### src/rtl/lda_job_sequencer.sv
// Job sequencer for the line-drawing accelerator: buffers pushed jobs in a small FIFO and
// issues them one at a time to the datapath through a START/RUN/DONE handshake.
module lda_job_sequencer #(
   parameter int JOB_W = 32,
   parameter int DEPTH = 4,
   parameter int CYC_W = 24,
   parameter int CNT_W = 16
) (
   input  logic                       clk,
   input  logic                       reset,
   input  logic                       i_GO,
   input  logic [JOB_W-1:0]           i_JOB,
   input  logic                       i_ABORT,
   input  logic                       i_CLR_STATUS,
   input  logic                       i_CONDITION,
   output logic                       o_READY,
   output logic                       o_START,
   output logic                       o_RUN,
   output logic                       o_DONE,
   output logic [JOB_W-1:0]           o_JOB,
   output logic                       o_BUSY,
   output logic [$clog2(DEPTH+1)-1:0] o_PENDING,
   output logic [CYC_W-1:0]           o_CYCLES,
   output logic [CNT_W-1:0]           o_JOB_CNT,
   output logic                       o_OVERFLOW,
   output logic                       o_ABORTED
);

   localparam int PTR_W  = $clog2(DEPTH);
   localparam int PEND_W = $clog2(DEPTH + 1);

   typedef enum logic [1:0] {
      S_IDLE = 2'd0,
      S_LOAD = 2'd1,
      S_RUN  = 2'd2,
      S_DONE = 2'd3
   } state_t;

   state_t             state;
   logic [JOB_W-1:0]   mem [DEPTH];
   logic [PTR_W-1:0]   wr_ptr;
   logic [PTR_W-1:0]   rd_ptr;
   logic [PEND_W-1:0]  count;
   logic [CYC_W-1:0]   cyc;
   logic               job_aborted;

   logic push;
   logic pop;
   logic ovf_set;
   logic abt_set;

   assign o_READY   = (count != PEND_W'(DEPTH));
   assign o_PENDING = count;
   assign o_BUSY    = (state != S_IDLE) || (count != '0);

   // An abort always flushes the queue, so it also blocks both push and pop.
   assign push    = i_GO && o_READY && !i_ABORT;
   assign pop     = (state == S_IDLE) && (count != '0) && !i_ABORT;
   assign ovf_set = i_GO && !o_READY && !i_ABORT;
   assign abt_set = i_ABORT && ((state == S_LOAD) || (state == S_RUN) || (count != '0));

   // NOTE: payload storage has no reset; occupancy and pointers alone define what is valid.
   always_ff @(posedge clk) begin
      if (push) mem[wr_ptr] <= i_JOB;
   end

   // NOTE: every sequential assignment is non-blocking so all registers update from pre-edge values.
   always_ff @(posedge clk or posedge reset) begin
      if (reset) begin
         state       <= S_IDLE;
         wr_ptr      <= '0;
         rd_ptr      <= '0;
         count       <= '0;
         cyc         <= '0;
         job_aborted <= 1'b0;
         o_START     <= 1'b0;
         o_RUN       <= 1'b0;
         o_DONE      <= 1'b0;
         o_JOB       <= '0;
         o_CYCLES    <= '0;
         o_JOB_CNT   <= '0;
         o_OVERFLOW  <= 1'b0;
         o_ABORTED   <= 1'b0;
      end else begin
         o_START <= 1'b0;
         o_RUN   <= 1'b0;
         o_DONE  <= 1'b0;

         if (i_ABORT) begin
            rd_ptr <= wr_ptr;
            count  <= '0;
         end else begin
            if (push) wr_ptr <= wr_ptr + 1'b1;
            if (pop)  rd_ptr <= rd_ptr + 1'b1;
            if (push && !pop)      count <= count + 1'b1;
            else if (pop && !push) count <= count - 1'b1;
         end

         // A set event in the same cycle as a clear takes priority.
         if (ovf_set)           o_OVERFLOW <= 1'b1;
         else if (i_CLR_STATUS) o_OVERFLOW <= 1'b0;
         if (abt_set)           o_ABORTED  <= 1'b1;
         else if (i_CLR_STATUS) o_ABORTED  <= 1'b0;

         case (state)
            S_IDLE: begin
               if (pop) begin
                  o_JOB       <= mem[rd_ptr];
                  cyc         <= '0;
                  job_aborted <= 1'b0;
                  state       <= S_LOAD;
                  o_START     <= 1'b1;
               end
            end
            S_LOAD: begin
               if (i_ABORT) begin
                  job_aborted <= 1'b1;
                  state       <= S_DONE;
                  o_DONE      <= 1'b1;
               end else begin
                  state <= S_RUN;
                  o_RUN <= 1'b1;
               end
            end
            S_RUN: begin
               if (cyc != '1) cyc <= cyc + 1'b1;
               if (i_ABORT) begin
                  job_aborted <= 1'b1;
                  state       <= S_DONE;
                  o_DONE      <= 1'b1;
               end else if (i_CONDITION) begin
                  state  <= S_DONE;
                  o_DONE <= 1'b1;
               end else begin
                  o_RUN <= 1'b1;
               end
            end
            S_DONE: begin
               o_CYCLES <= cyc;
               if (!job_aborted) o_JOB_CNT <= o_JOB_CNT + 1'b1;
               state <= S_IDLE;
            end
            default: state <= S_IDLE;
         endcase
      end
   end

endmodule

### config.mk
export PLATFORM = ihp-sg13g2
export DESIGN_NAME = lda_job_sequencer
export DESIGN_NICKNAME = d
export VERILOG_FILES = /design/src/rtl/lda_job_sequencer.sv
export SDC_FILE = /design/constraint.sdc
export NUM_CORES = 1
export LEC_CHECK = 0
export ABC_AREA = 1
export BUFFER_PORTS_ARGS = -buffer_cell sg13g2_buf_2
export CORE_ASPECT_RATIO = 1.1
export CORE_MARGIN = 24
export CORE_UTILIZATION = 55
export DETAILED_ROUTE_END_ITERATION = 12
export PLACE_DENSITY = 0.84
export SYNTH_ARGS = -nofsm -noshare
export SYNTH_HDL_FRONTEND = slang
export SYNTH_SLANG_ARGS = --single-unit
### constraint.sdc
create_clock -name clk -period 3.1 [get_ports clk]
set_input_delay 0.62 -clock clk [delete_from_list [all_inputs] [get_ports clk]]
set_output_delay 0.62 -clock clk [all_outputs]
set_load 0.01 [all_outputs]
### ihp-sg13g2_excerpts/config.mk
# From ihp-sg13g2/config.mk (excerpt)
# A value set with ?= is a default, which the design's own settings replace.
export DONT_USE_CELLS += \
sg13g2_lgcp_1 \
sg13g2_sighold \
sg13g2_slgcp_1 \
sg13g2_dfrbp_2
export IO_PLACER_V ?= Metal2
export IO_PLACER_H ?= Metal3
export CORE_MARGIN ?= 17.5
export PLACE_DENSITY ?= 0.65
export MIN_ROUTING_LAYER    ?= Metal2
export MAX_ROUTING_LAYER    ?= Metal5
### ihp-sg13g2_excerpts/tech.lef
# From ihp-sg13g2/lef/sg13g2_tech.lef (excerpt)
LAYER Metal2
  TYPE ROUTING ;
  DIRECTION VERTICAL ;
  PITCH 0.48 ;
  WIDTH 0.20 ;
END Metal2
LAYER Metal3
  TYPE ROUTING ;
  DIRECTION HORIZONTAL ;
  PITCH 0.42 ;
  WIDTH 0.20 ;
END Metal3
LAYER Metal4
  TYPE ROUTING ;
  DIRECTION VERTICAL ;
  PITCH 0.48 ;
  WIDTH 0.20 ;
END Metal4
LAYER Metal5
  TYPE ROUTING ;
  DIRECTION HORIZONTAL ;
  PITCH 0.42 ;
  WIDTH 0.20 ;
END Metal5
# From ihp-sg13g2/lef/sg13g2_stdcell.lef (excerpt)
SITE CoreSite
  CLASS CORE ;
  SIZE 0.48 BY 3.78 ;
END CoreSite
### ihp-sg13g2_excerpts/setRC.tcl
# From ihp-sg13g2/setRC.tcl (excerpt)
# Resistance in kohm and capacitance in pF, per um of wire. Final timing uses extracted values instead.
set_layer_rc -layer Metal2 -resistance 2.53519E-03 -capacitance 1.69121E-04
set_layer_rc -layer Metal3 -resistance 1.54329E-03 -capacitance 1.82832E-04
set_layer_rc -layer Metal4 -resistance 6.31424E-04 -capacitance 1.66454E-04
set_layer_rc -layer Metal5 -resistance 6.84051E-04 -capacitance 8.57431E-05
set_wire_rc -signal -resistance 2.07259E-03 -capacitance 1.73072E-04
set_wire_rc -clock -resistance 2.48603E-03 -capacitance 1.44812E-04
### ihp-sg13g2_excerpts/cells.lib
/* Parts of the Liberty data used for synthesis and timing (excerpt, values as in the source).
   Cells: for some kinds of gate, the type with the most total area after synthesis of the first
   run. It also covers part of the worst setup path after synthesis of the first run. Delay tables
   are given for some arcs of that path, cut to the rows and columns near its slews and loads. Other
   cells, attributes and tables are omitted. */
/* ihp-sg13g2/lib/sg13g2_stdcell_typ_1p20V_25C.lib */
library (sg13g2_stdcell_typ_1p20V_25C) {
  delay_model : table_lookup;
  capacitive_load_unit (1,pf);
  leakage_power_unit : "1pW";
  time_unit : "1ns";
  voltage_unit : "1V";
  input_threshold_pct_fall : 50;
  input_threshold_pct_rise : 50;
  nom_temperature : 25;
  nom_voltage : 1.2;
  output_threshold_pct_fall : 50;
  output_threshold_pct_rise : 50;
  slew_lower_threshold_pct_fall : 20;
  slew_lower_threshold_pct_rise : 20;
  slew_upper_threshold_pct_fall : 80;
  slew_upper_threshold_pct_rise : 80;
  operating_conditions (sg13g2_stdcell_typ_1p20V_25C) {
    process : 1;
    temperature : 25;
    voltage : 1.2;
  }
  lu_table_template (TIMING_DELAY_7x7ds1) {
    variable_1 : input_net_transition;
    variable_2 : total_output_net_capacitance;
  }
  cell (sg13g2_buf_8) {
    area : 23.5872;
    pin (X) {
      direction : "output";
      function : "A";
      max_capacitance : 2.4;
      timing () {
        related_pin : "A";
        timing_sense : positive_unate;
        timing_type : combinational;
        cell_rise (TIMING_DELAY_7x7ds1) {
          index_1 ("0.0966, 0.174");
          index_2 ("0.001, 0.1872");
          values ( \
            "0.0936785, 0.167695", \
            "0.118276, 0.194256" \
          );
        }
      }
    }
    pin (A) {
      direction : "input";
      capacitance : 0.00856578;
    }
  }
  cell (sg13g2_dfrbpq_1) {
    area : 48.9888;
    cell_leakage_power : 510.516;
    pin (Q) {
      direction : "output";
      function : "IQ";
      max_capacitance : 0.3;
      timing () {
        related_pin : "CLK";
        timing_sense : non_unate;
        timing_type : rising_edge;
        cell_rise (TIMING_DELAY_7x7ds1) {
          index_1 ("0.0186, 0.0966, 0.174");
          index_2 ("0.001, 0.0234");
          values ( \
            "0.156312, 0.221556", \
            "0.193883, 0.259702", \
            "0.219552, 0.28525" \
          );
        }
      }
    }
    pin (CLK) {
      direction : "input";
      capacitance : 0.00276968;
    }
    pin (D) {
      direction : "input";
      capacitance : 0.00141962;
    }
    pin (RESET_B) {
      direction : "input";
      capacitance : 0.00508666;
    }
    ff (IQ,IQN) {
      clear : "RESET_B'";
      clocked_on : "CLK";
      next_state : "D";
    }
  }
  cell (sg13g2_inv_1) {
    area : 5.4432;
    cell_leakage_power : 63.0032;
    pin (Y) {
      direction : "output";
      function : "!(A)";
      max_capacitance : 0.3;
    }
    pin (A) {
      direction : "input";
      capacitance : 0.00286745;
    }
  }
  cell (sg13g2_nand2_1) {
    area : 7.2576;
    cell_leakage_power : 81.2456;
    pin (Y) {
      direction : "output";
      function : "!(A*B)";
      max_capacitance : 0.3;
    }
    pin (A) {
      direction : "input";
      capacitance : 0.00288593;
    }
    pin (B) {
      direction : "input";
      capacitance : 0.00297812;
    }
  }
  cell (sg13g2_nand2_2) {
    area : 10.8864;
    pin (Y) {
      direction : "output";
      function : "!(A*B)";
      max_capacitance : 0.6;
      timing () {
        related_pin : "A";
        timing_sense : negative_unate;
        timing_type : combinational;
        cell_rise (TIMING_DELAY_7x7ds1) {
          index_1 ("0.0186, 0.0966");
          index_2 ("0.001, 0.0468");
          values ( \
            "0.0204448, 0.0866931", \
            "0.0389719, 0.129352" \
          );
        }
        cell_fall (TIMING_DELAY_7x7ds1) {
          index_1 ("0.0186, 0.0966, 0.174, 0.3294, 0.6408");
          index_2 ("0.001, 0.0468");
          values ( \
            "0.027759, 0.128487", \
            "0.0486642, 0.169885", \
            "0.0604594, 0.205843", \
            "0.0763355, 0.262417", \
            "0.099341, 0.346731" \
          );
        }
      }
    }
    pin (A) {
      direction : "input";
      capacitance : 0.00559162;
    }
    pin (B) {
      direction : "input";
      capacitance : 0.00571313;
    }
  }
  cell (sg13g2_nand3_1) {
    area : 9.072;
    pin (Y) {
      direction : "output";
      function : "!(A*B*C)";
      max_capacitance : 0.3;
      timing () {
        related_pin : "B";
        timing_sense : negative_unate;
        timing_type : combinational;
        cell_fall (TIMING_DELAY_7x7ds1) {
          index_1 ("0.0186, 0.0966, 0.174");
          index_2 ("0.001, 0.0234");
          values ( \
            "0.0533148, 0.188643", \
            "0.0793009, 0.223065", \
            "0.0964369, 0.254611" \
          );
        }
      }
    }
    pin (A) {
      direction : "input";
      capacitance : 0.00287977;
    }
    pin (B) {
      direction : "input";
      capacitance : 0.00300949;
    }
    pin (C) {
      direction : "input";
      capacitance : 0.00297917;
    }
  }
  cell (sg13g2_nor3_2) {
    area : 16.3296;
    pin (Y) {
      direction : "output";
      function : "!(A+B+C)";
      max_capacitance : 0.6;
      timing () {
        related_pin : "C";
        timing_sense : negative_unate;
        timing_type : combinational;
        cell_rise (TIMING_DELAY_7x7ds1) {
          index_1 ("0.0186, 0.0966, 0.174, 0.3294, 0.6408");
          index_2 ("0.001, 0.0468");
          values ( \
            "0.0462979, 0.253526", \
            "0.0695274, 0.282839", \
            "0.0837911, 0.313448", \
            "0.103388, 0.372808", \
            "0.131708, 0.469908" \
          );
        }
      }
    }
    pin (A) {
      direction : "input";
      capacitance : 0.00575969;
    }
    pin (B) {
      direction : "input";
      capacitance : 0.0057518;
    }
    pin (C) {
      direction : "input";
      capacitance : 0.00557185;
    }
  }
  cell (sg13g2_o21ai_1) {
    area : 9.072;
    cell_leakage_power : 126.64;
    pin (Y) {
      direction : "output";
      function : "!((A1+A2)*B1)";
      max_capacitance : 0.3;
      timing () {
        related_pin : "A2";
        timing_sense : negative_unate;
        timing_type : combinational;
        cell_rise (TIMING_DELAY_7x7ds1) {
          index_1 ("0.0186, 0.0966");
          index_2 ("0.001, 0.0234");
          values ( \
            "0.0584838, 0.216364", \
            "0.0878974, 0.251992" \
          );
        }
      }
    }
    pin (A1) {
      direction : "input";
      capacitance : 0.00337155;
    }
    pin (A2) {
      direction : "input";
      capacitance : 0.0033406;
    }
    pin (B1) {
      direction : "input";
      capacitance : 0.00320963;
    }
  }
}
==> Cells and area after synthesis of the first run, for the excerpt's cell types <==
{ "synth_cells_by_type": {"columns": ["cell", "count", "total_area_um2"], "rows": [
  ["dfrbpq_1", 239, 11708.3],
  ["o21ai_1", 261, 2367.8],
  ["nand2_1", 213, 1545.9],
  ["inv_1", 122, 664.1],
  ["nand2_2", 41, 446.3],
  ["nand3_1", 31, 281.2],
  ["nor3_2", 3, 49.0],
  ["buf_8", 1, 23.6],
  ["other types (17)", 239, 2454.9],
  ["all cells", 1150, 19541.1]
]} }

==> Slew, load and delay along the worst setup path after synthesis of the first run <==
No wires, ideal clock.
{ "synth_launch": {"path_kind": "reg-to-reg", "launch_clk_at_ns": 0.0000} }
{ "synth_path_arcs": {"columns": ["cell", "pins", "edge_in_out", "in_slew_ns", "fanout", "load_pF", "cell_delay_ns"], "rows": [
  ["dfrbpq_1", "CLK->Q", "rise->rise", 0.0000, 4, 0.0151, 0.1883],
  ["nand3_1", "B->Y", "rise->fall", 0.0712, 4, 0.0142, 0.1539],
  ["nor3_2", "C->Y", "fall->rise", 0.1431, 4, 0.0117, 0.1300],
  ["nand4_1", "A->Y", "rise->fall", 0.1248, 4, 0.0142, 0.2028],
  ["nor3_2", "C->Y", "fall->rise", 0.1971, 3, 0.0087, 0.1265],
  ["nand4_1", "A->Y", "rise->fall", 0.1156, 3, 0.0113, 0.1750],
  ["nor3_2", "C->Y", "fall->rise", 0.1673, 9, 0.0290, 0.2222],
  ["nand2_2", "A->Y", "rise->fall", 0.2262, 2, 0.0060, 0.0832],
  ["o21ai_1", "A2->Y", "fall->rise", 0.0628, 1, 0.0087, 0.1307],
  ["buf_8", "A->X", "rise->rise", 0.1257, 6, 0.0464, 0.1211],
  ["buf_16", "A->X", "rise->rise", 0.0407, 10, 0.0568, 0.0777],
  ["nand2_2", "A->Y", "rise->fall", 0.0290, 1, 0.0055, 0.0407],
  ["nand2_2", "A->Y", "fall->rise", 0.0342, 1, 0.0014, 0.0248]
]} }
{ "synth_path_end": {"t_arrival_ns": 1.6770, "required_ns": 2.9813, "path_slack_ns": 1.3044} }

==> results of run 1 <==
==> routing by layer <==
metal,global-route usage (%),vias up
Metal1,-,4462
Metal3,13.2,187
Metal2,21.4,3852
Metal4,0,0
Metal5,0,-
==> cells by family (layout without fill, tap and decap cells) <==
group	count (synthesis)	in the layout	share of synthesized area (%)
flip-flops	239	239	59.9
multiplexers	33	33	3.06
AO/OA/AOI/OAI	305	305	14.2
other	1	128	0.0371
buffers and inverters	188	387	6.32
AND/OR/NAND/NOR	366	366	15.1
XOR/XNOR	18	18	1.34
==> power by group <==
| part | switching, mW | internal, mW |
|---|---|---|
| logic | 1.43 | 0.892 |
| clock network | 0.884 | 1.71 |
| registers | 0.395 | 5.70 |
==> layout make-up <==
cell class / instances / share of cell area (%)
flip-flops and latches: 239 / 50.0
tie cells: 128 / 3.97
clock inverters: 1 / 0.0233
inverters: 122 / 2.84
repair buffers: 223 / 7.85
multi-input cells: 722 / 28.2
clock buffers: 41 / 7.11
==> metrics by stage <==
stage | hold slack [ns] | cell area (um^2)
CTS | 0.283 | 23400
floorplan | 0.268 | 20500
finish | 0.282 | 23400
global route | 0.299 | 23400
detailed placement | 0.276 | 21700
global placement | 0.270 | 21700
==> final timing paths <==
kind                            slack [ns]          start             to  depth (start not counted)
min in group asynchronous             0.60          reset   o_JOB_CNT[0]                          2
max in group asynchronous             1.68          reset   o_CYCLES[12]                          5
worst max register to register        0.74         cyc[1]        cyc[19]                         11
worst min register to register        0.28  o_JOB_CNT[15]  o_JOB_CNT[15]                          1
worst min-delay path                  0.28  o_JOB_CNT[15]  o_JOB_CNT[15]                          1
worst max-delay path                  0.74         cyc[1]        cyc[19]                         11
==> sequential cells by signal (all words and copies together) (netlist names), 2 cells and up <==
name       flops
mem          128
o_JOB         32
cyc           24
o_CYCLES      24
o_JOB_CNT     16
o_PENDING      3
rd_ptr         2
state          2
wr_ptr         2
==> layout by cell type, fill, tap and decap left out, drive strengths merged <==
cell    synthesis  layout
buf            66     264
nand3b          1       1
a21oi          43      43
xnor2          12      12
nand3          31      31
nor2           51      51
nand2         254     254
tiehi           1     128
nand4           5       5
nand2b          3       3
a21o            1       1
inv           122     123
and3            2       2
nor4            1       1
dfrbpq        239     239
xor2            6       6
nor3           12      12
mux2           33      33
nor2b           5       5
and2            1       1
o21ai         261     261
==> critical path, stage by stage, from the launching register on <==
cell,delay [ns]
dfrbpq_1,0.21
nand3_1,0.18
nor3_2,0.16
nand4_1,0.25
nor3_2,0.16
nand4_1,0.22
nor3_2,0.14
nand2_2,0.08
o21ai_1,0.38
buf_1,0.31
nand2_1,0.09
nand2_1,0.06
==> flow_metrics.env, run 1 <==
export IMPL_status="finished, final reports clean"
export IMPL_yosys_top_cells_area="dfrbpq_1, o21ai_1, nand2_1"
export IMPL_setup_tns_ns=0
export IMPL_syn_area_um2=19500
export IMPL_cts_setup_buffers=0
export IMPL_wirelength_metal2_um=19200
export IMPL_globalplace_congestion=0.541
export IMPL_cp_start_kind="flop"
export IMPL_rsz0062_at_grt="false"
export IMPL_min_period_ns=2.36
export IMPL_max_vdd_ir_drop_uv=8670
export IMPL_layoutNonFillerInstCount=1476
export IMPL_critPathMaxFanout=8
export IMPL_grt_ovfl_total=0
export IMPL_drtAntennaViolNets=0
export IMPL_ios=120
export IMPL_grt_antenna_before_repair=0
export IMPL_fin_util_pct=67.6
export IMPL_setup_viol=0
export IMPL_topRoutingLayerUsed="Metal4"
export IMPL_die_area_um2=55900
export IMPL_syn2layout_area_growth_pct=19.7
export IMPL_multi_input_area_um2=6590
export IMPL_die_y_um=246
export IMPL_clk_latency_ns=0.29
export IMPL_crit_type="flop to flop"
export IMPL_register_area_um2=11700
export IMPL_hp_class="flop to flop"
export IMPL_worstPathArrival_ns=2.53
export IMPL_synth_warnings=1
export IMPL_crit_path_end_kind="flop"
export IMPL_yosysUniqueCellTypes=25
export IMPL_clockBufferDepth=3
export IMPL_coreArea_um2=34600
export IMPL_cts_root_buffer="buf_8"
export IMPL_fillCellCount=1600
export IMPL_nWellTaps=0
export IMPL_dieWidth_um=228
export IMPL_tritoncts="done"
export IMPL_rows=51
export IMPL_synth_top_flop_cell="dfrbpq_1"
export IMPL_grt_util_all_layers_pct=8.46
export IMPL_total_power_mw=11.0
export IMPL_htree_num_levels=3
export IMPL_ctsResizeCount=0
export IMPL_drv_fanout=0
export IMPL_fmaxAchievable_ghz=0.424
export IMPL_ys_seq_elements=239
export IMPL_drt_vias_per_instance=5.76
export IMPL_yosysTopAreaCellShare_pct=59.9
export IMPL_synth_commonest_cells="o21ai_1, dfrbpq_1, nand2_1, inv_1, buf_1"
export IMPL_hold_viol=0
export IMPL_period_share_pct=76.0
export IMPL_grt_max_degree=9
export IMPL_synth_most_common_cell="o21ai_1"
export IMPL_maxCapViolCount=0
export IMPL_start_util_pct=56.5
export IMPL_hpwl_um=26800
export IMPL_drive_gt1_share_pct=13.9
export IMPL_postCtsHoldBufs=0
export IMPL_num_vias=8501
export IMPL_slew_viol_final=0
export IMPL_grt_pass1_vias=8688
export IMPL_p_leak_nw=861
export IMPL_grt_pass1_wl_um=57100
export IMPL_worst_slack_ns=0.743
export IMPL_synth_largest_area_cell="dfrbpq_1"
export IMPL_crit_required_ns=3.27
export IMPL_dpl_cell_count=1434
export IMPL_power_density_nw_per_um2=471
export IMPL_seq_area_frac_synth_pct=59.9
export IMPL_drt_pass1_iterations=4
export IMPL_metal4_length_um=811
export IMPL_portBuffers=119
export IMPL_cts_sinks=239
export IMPL_avgRoutedWirePerCell_um=24.3
export IMPL_cts_buffers=39
export IMPL_synth_avg_cell_area_um2=17.0
export IMPL_dr_wl_metal3_um=15900
export IMPL_tightest_slew_ns=0.455
export IMPL_drc=0
export IMPL_maxSlewHeadroom_pct=81.8
export IMPL_path_clk_slew_ns=0.03
export IMPL_drt_initial_drc_count=542
export IMPL_insertedDiodeCount=0
export IMPL_drt_total_wl_um=35800
export IMPL_synthCells=1150
export IMPL_place_ws_ns=0.822
export IMPL_layout_nets=1513
export IMPL_fin_skew_ns=0.00915
Power figures use the tool's default switching activity.
==> inputs of run 2 (changes only) <==
ABC_AREA = 0   (was 1)
clock period = 2.19 ns   (was 3.1 ns; I/O delays follow)
==> flow_metrics.env, run 2 <==
export IMPL_coreArea_um2=34300
export IMPL_slew_viol_final=0
export IMPL_globalplace_congestion=0.534
export IMPL_die_y_um=244
export IMPL_seq_area_frac_synth_pct=60.8
export IMPL_final_cell_mix="dfrbpq_1, mux2_1, tiehi, buf_2, buf_1"
export IMPL_setup_viol=0
export IMPL_path_clk_slew_ns=0.02
export IMPL_drt_pass1_iterations=5
export IMPL_hpwl_um=24400
export IMPL_fin_area_um2=23000
export IMPL_status="finished, final reports clean"
export IMPL_max_vdd_ir_drop_uv=7770
export IMPL_drv_fanout=0
export IMPL_tightest_slew_ns=0.351
export IMPL_cts_buffers=39
export IMPL_hold_viol=0
export IMPL_crit_path_end_kind="flop"
export IMPL_num_vias=6516
export IMPL_fmaxAchievable_ghz=0.586
export IMPL_largest_reg_flops=128
export IMPL_metal3_usage_pct=11.8
export IMPL_hp_class="flop to flop"
export IMPL_synth_top_flop_cell="dfrbpq_1"
export IMPL_syn2layout_area_growth_pct=19.6
export IMPL_dieWidth_um=226
export IMPL_cts_sinks=239
export IMPL_multi_input_area_um2=6860
export IMPL_setup_tns_ns=0
export IMPL_rows=51
export IMPL_drt_vias_per_instance=5.90
export IMPL_ys_seq_elements=239
export IMPL_p_leak_nw=888
export IMPL_drc=0
export IMPL_insertedDiodeCount=0
export IMPL_drt_initial_drc_count=339
export IMPL_cp_start_kind="flop"
export IMPL_synthCells=790
export IMPL_r2r_cells=6
export IMPL_nWellTaps=0
export IMPL_worst_slack_ns=0.485
export IMPL_synth_largest_area_cell="dfrbpq_1"
export IMPL_clockBufferDepth=3
export IMPL_final_common_cell="dfrbpq_1"
export IMPL_grt_pass1_vias=7072
export IMPL_total_power_mw=16.5
export IMPL_clk_latency_ns=0.29
export IMPL_synth_warnings=1
export IMPL_rsz0062_at_grt="false"
export IMPL_yosysTopAreaCellShare_pct=60.8
export IMPL_synth_most_common_cell="dfrbpq_1"
export IMPL_htree_num_levels=3
export IMPL_maxCapViolCount=0
export IMPL_synth_commonest_cells="dfrbpq_1, mux2_1, nand2_1, o21ai_1, mux4_1"
export IMPL_ios=120
export IMPL_critPathMaxFanout=8
export IMPL_worstHoldPathCells=1
export IMPL_grt_pass1_wl_um=50000
export IMPL_regMostFlops="mem"
export IMPL_start_util_pct=56.1
export IMPL_period_share_pct=77.9
export IMPL_placed_area_um2=21400
export IMPL_drt_total_wl_um=32100
export IMPL_drtAntennaViolNets=0
export IMPL_yosys_top_cells_area="dfrbpq_1, mux2_1, mux4_1"
export IMPL_tritoncts="done"
export IMPL_avgRoutedWirePerCell_um=29.1
export IMPL_grt_max_degree=9
export IMPL_yosysUniqueCellTypes=34
export IMPL_die_area_um2=55300
export IMPL_reg_top3="mem (128), o_JOB (32)"
export IMPL_grt_metal4_usage_pct=0
export IMPL_crit_required_ns=2.36
export IMPL_register_area_um2=11700
export IMPL_maxSlewHeadroom_pct=86.0
export IMPL_fin_skew_ns=0.00634
export IMPL_postCtsHoldBufs=0
export IMPL_cts_root_buffer="buf_8"
export IMPL_grt_util_all_layers_pct=7.77
export IMPL_grt_ovfl_total=0
export IMPL_power_density_nw_per_um2=717
export IMPL_syn_area_um2=19300
export IMPL_synth_avg_cell_area_um2=24.4
export IMPL_crit_type="flop to flop"
export IMPL_ctsResizeCount=0
export IMPL_min_period_ns=1.71
export IMPL_grt_antenna_before_repair=0
export IMPL_place_ws_ns=0.458
export IMPL_grt_busiest_layer="Metal2"
export IMPL_worstPathArrival_ns=1.87
export IMPL_use_metal2_pct=20.2
export IMPL_portBuffers=119
export IMPL_cts_setup_buffers=0
export IMPL_fin_util_pct=67.1
export IMPL_drive_gt1_share_pct=15.9
export IMPL_fillCellCount=1465
export IMPL_layout_nets=1141
[run 2: changes by cell type after synthesis, sizes merged, moves of 14 or more]
cell,change
a21oi,-33
inv,-93
mux2,+140
mux4,+32
nand2,-210
nand2b,+14
nor2,-29
o21ai,-220
[run 2: worst paths after layout]
kind	startpoint	endpoint	slack [ns]
worst max-delay path	state[1]	o_JOB[19]	0.48
worst min-delay path	o_JOB_CNT[15]	o_JOB_CNT[15]	0.28
worst max register to register	state[1]	o_JOB[19]	0.48
worst min register to register	o_JOB_CNT[15]	o_JOB_CNT[15]	0.28
max in group asynchronous	reset	o_JOB[26]	1.16
min in group asynchronous	reset	o_CYCLES[22]	0.43
[run 2: layout make-up]
cell class	count	share of cell area [%]
Clock buffer	41	7.22
Clock inverter	1	0.0236
Inverter	29	0.693
Multi-Input combinational cell	462	29.8
Sequential cell	239	50.8
Tie cell	128	4.03
Timing Repair Buffer	204	7.46
[run 2: where the power goes]
| group | internal (mW) | switching (mW) |
|---|---|---|
| combinational | 2.17 | 1.51 |
| sequential | 8.47 | 0.746 |
| clock | 2.42 | 1.22 |
[run 2: critical path, cell delays in order (launching register included)]
cell and delay, ns:
dfrbpq_1 0.25, nor2_1 0.21, nor2b_1 0.21, and2_1 0.31
buf_2 0.16, buf_1 0.22, mux2_1 0.22
[run 2: cells by family after synthesis]
group,count (synthesis),synth area share [%]
buf+inv,88,3.56
mux,205,22.6
flops,239,60.8
simple gates,173,8.21
compound gates,63,3.20
other cells,1,0.0377
xor+xnor,21,1.58
[run 2: through the flow]
step | hold slack [ns] | cells
floorplan | 0.280 | 917
global placement | 0.268 | 1061
detailed placement | 0.275 | 1062
CTS | 0.279 | 1104
global route | 0.282 | 1104
finish | 0.279 | 1104
[run 2: routing by layer]
| layer | up-vias | routed length (um) |
|---|---|---|
| Metal4 | 2 | 288 |
| Metal5 | - | 7 |
| Metal1 | 3534 | - |
| Metal2 | 2899 | 18000 |
| Metal3 | 81 | 13800 |
==> inputs of run 3 (changes only) <==
ABC_AREA = 1   (was 0)
CORE_UTILIZATION = 52   (was 55)
PLACE_DENSITY = 0.83   (was 0.84)
clock period = 1.5 ns   (was 2.19 ns; I/O delays follow)
==> flow_metrics.env, run 3 (same netlist as run 1, synthesis figures left out) <==
export IMPL_layout_nets=1577
export IMPL_worstPathArrival_ns=1.92
export IMPL_coreArea_um2=37000
export IMPL_crit_type="flop to flop"
export IMPL_grt_max_degree=9
export IMPL_drc=0
export IMPL_regMostFlops="mem"
export IMPL_r2r_cells=13
export IMPL_maxSlewHeadroom_pct=89.1
export IMPL_slew_viol_final=0
export IMPL_max_vdd_ir_drop_uv=13000
export IMPL_cp_start_kind="flop"
export IMPL_tightest_slew_ns=0.274
export IMPL_drt_initial_drc_count=530
export IMPL_crit_path_end_kind="flop"
export IMPL_grt_pass1_vias=8662
export IMPL_power_density_nw_per_um2=959
export IMPL_layoutNonFillerInstCount=1540
export IMPL_fmaxAchievable_ghz=0.573
export IMPL_hold_viol=0
export IMPL_rrSetupSlack_ns=-0.25
export IMPL_drive_gt1_share_pct=16.8
export IMPL_metal4_length_um=1010
export IMPL_grt_pass1_wl_um=57600
export IMPL_violations="setup timing"
export IMPL_dpl_cell_count=1484
export IMPL_path_clk_slew_ns=0.02
export IMPL_drt_vias_per_instance=5.65
export IMPL_min_from="i_CLR_STATUS"
export IMPL_rows=53
export IMPL_portBuffers=119
export IMPL_r2r_end="cyc[10]"
export IMPL_drt_pass1_iterations=4
export IMPL_cts_root_buffer="buf_8"
export IMPL_htree_num_levels=3
export IMPL_dieWidth_um=233
export IMPL_setup_viol=24
export IMPL_num_vias=8704
export IMPL_clockBufferDepth=3
export IMPL_status="complete, but fails checks"
export IMPL_drv_fanout=0
export IMPL_nWellTaps=0
export IMPL_worstHoldPathCells=2
export IMPL_grt_antenna_before_repair=0
export IMPL_wirelength_metal2_um=20400
export IMPL_tritoncts="done"
export IMPL_hp_class="primary input to flop"
export IMPL_dr_wl_metal3_um=15700
export IMPL_grt_ovfl_total=0
export IMPL_final_cell_mix="o21ai_1, dfrbpq_1, nand2_1, buf_2"
export IMPL_clk_latency_ns=0.29
export IMPL_insertedDiodeCount=0
export IMPL_min_period_ns=1.75
export IMPL_hold_end="o_ABORTED"
export IMPL_die_y_um=251
export IMPL_fin_skew_ns=0.00611
export IMPL_cts_sinks=239
export IMPL_worst_slack_ns=-0.246
export IMPL_avgRoutedWirePerCell_um=24.1
export IMPL_reg_top3="mem (128), o_JOB (32)"
export IMPL_cp_slowest_cell="nand4_1"
export IMPL_die_area_um2=58500
export IMPL_p_leak_nw=966
export IMPL_start_util_pct=52.8
export IMPL_grt_util_all_layers_pct=8.33
export IMPL_drt_total_wl_um=37100
export IMPL_cts_buffers=39
export IMPL_largest_reg_flops=128
export IMPL_maxCapViolCount=0
export IMPL_drtAntennaViolNets=0
export IMPL_period_share_pct=116
export IMPL_syn2layout_area_growth_pct=23.8
export IMPL_ios=120
export IMPL_crit_required_ns=1.67
export IMPL_worstReg2RegStart="cyc[2]"
export IMPL_crit_path_cell_trace="nand3_1 -> nor3_2 -> nand4_1 -> buf_2 -> nor3_2 -> nand4_1 -> nor3_2 -> nand2_2 -> o21ai_1 -> buf_2 -> buf_8 -> nand2_2 -> nand2_2"
export IMPL_slowest_delay_ns=0.19
export IMPL_holdWs_ns=0.157
export IMPL_final_common_cell="o21ai_1"
export IMPL_critPathMaxFanout=8
export IMPL_globalplace_congestion=0.541
export IMPL_rsz0062_at_grt="true"
export IMPL_hpwl_um=27100
## run 3: layout make-up
cell class                 count  area, um^2
fill                        1785       12800
sequential                   239       11700
multi-input combinational    722        6630
timing repair buffer         287        2570
clock buffer                  41        1660
tie                          128         929
inverter                     122         668
clock inverter                 1        5.44
## run 3: worst max-delay path: cells and delay by family (launching register included)
kind | cells | cell delay [ns]
compound gates | 1 | 0.11
buf+inv | 3 | 0.37
flops | 1 | 0.18
simple gates | 9 | 0.95
## run 3: stage by stage
step | setup slack, ns | cell area, um^2 | util, % | power (mW) | setup TNS, ns
after global routing | -0.354 | 24200 | 65.3 | 24.3 | -7.70
after floorplan | -0.277 | 20500 | - | 15.8 | -6.35
final | -0.246 | 24200 | 65.3 | 23.2 | -5.27
after global placement | -0.0245 | 22300 | 60.3 | 17.5 | -0.346
after detailed placement | -0.141 | 22300 | 60.3 | 17.7 | -2.70
after CTS | -0.111 | 24100 | 65.0 | 23.2 | -2.33
## run 3: per-layer routing
layer	vias up	share of wire, %	global-route usage, %
Metal1	4597	-	-
Metal2	3900	55	22.0
Metal3	207	42	12.4
Metal4	0	2.7	0.0378
Metal5	-	0	0
## run 3: power breakdown
group / internal (mW) / switching [mW]
combinational: 2.14 / 3.06
sequential: 11.8 / 0.813
clock: 3.54 / 1.84
total: 17.5 / 5.72
## run 3: what timing repair did
item	4_1_cts	5_1_grt
endpoints found under the setup margin	24	61
setup buffers	10	4
pin swaps	0	4
hold buffers	0	0
resized for setup	1	22
## run 3: worst max-delay path by stage
stage                start  endpoint  slack, ns  depth (start not counted)
floorplan           cyc[1]    cyc[5]      -0.28                         12
global route        cyc[2]    cyc[7]      -0.35                         13
finish              cyc[2]   cyc[10]      -0.25                         13
global placement    cyc[2]    cyc[1]      -0.02                         12
detailed placement  cyc[2]    cyc[1]      -0.14                         12
CTS                 cyc[2]   cyc[10]      -0.11                         12
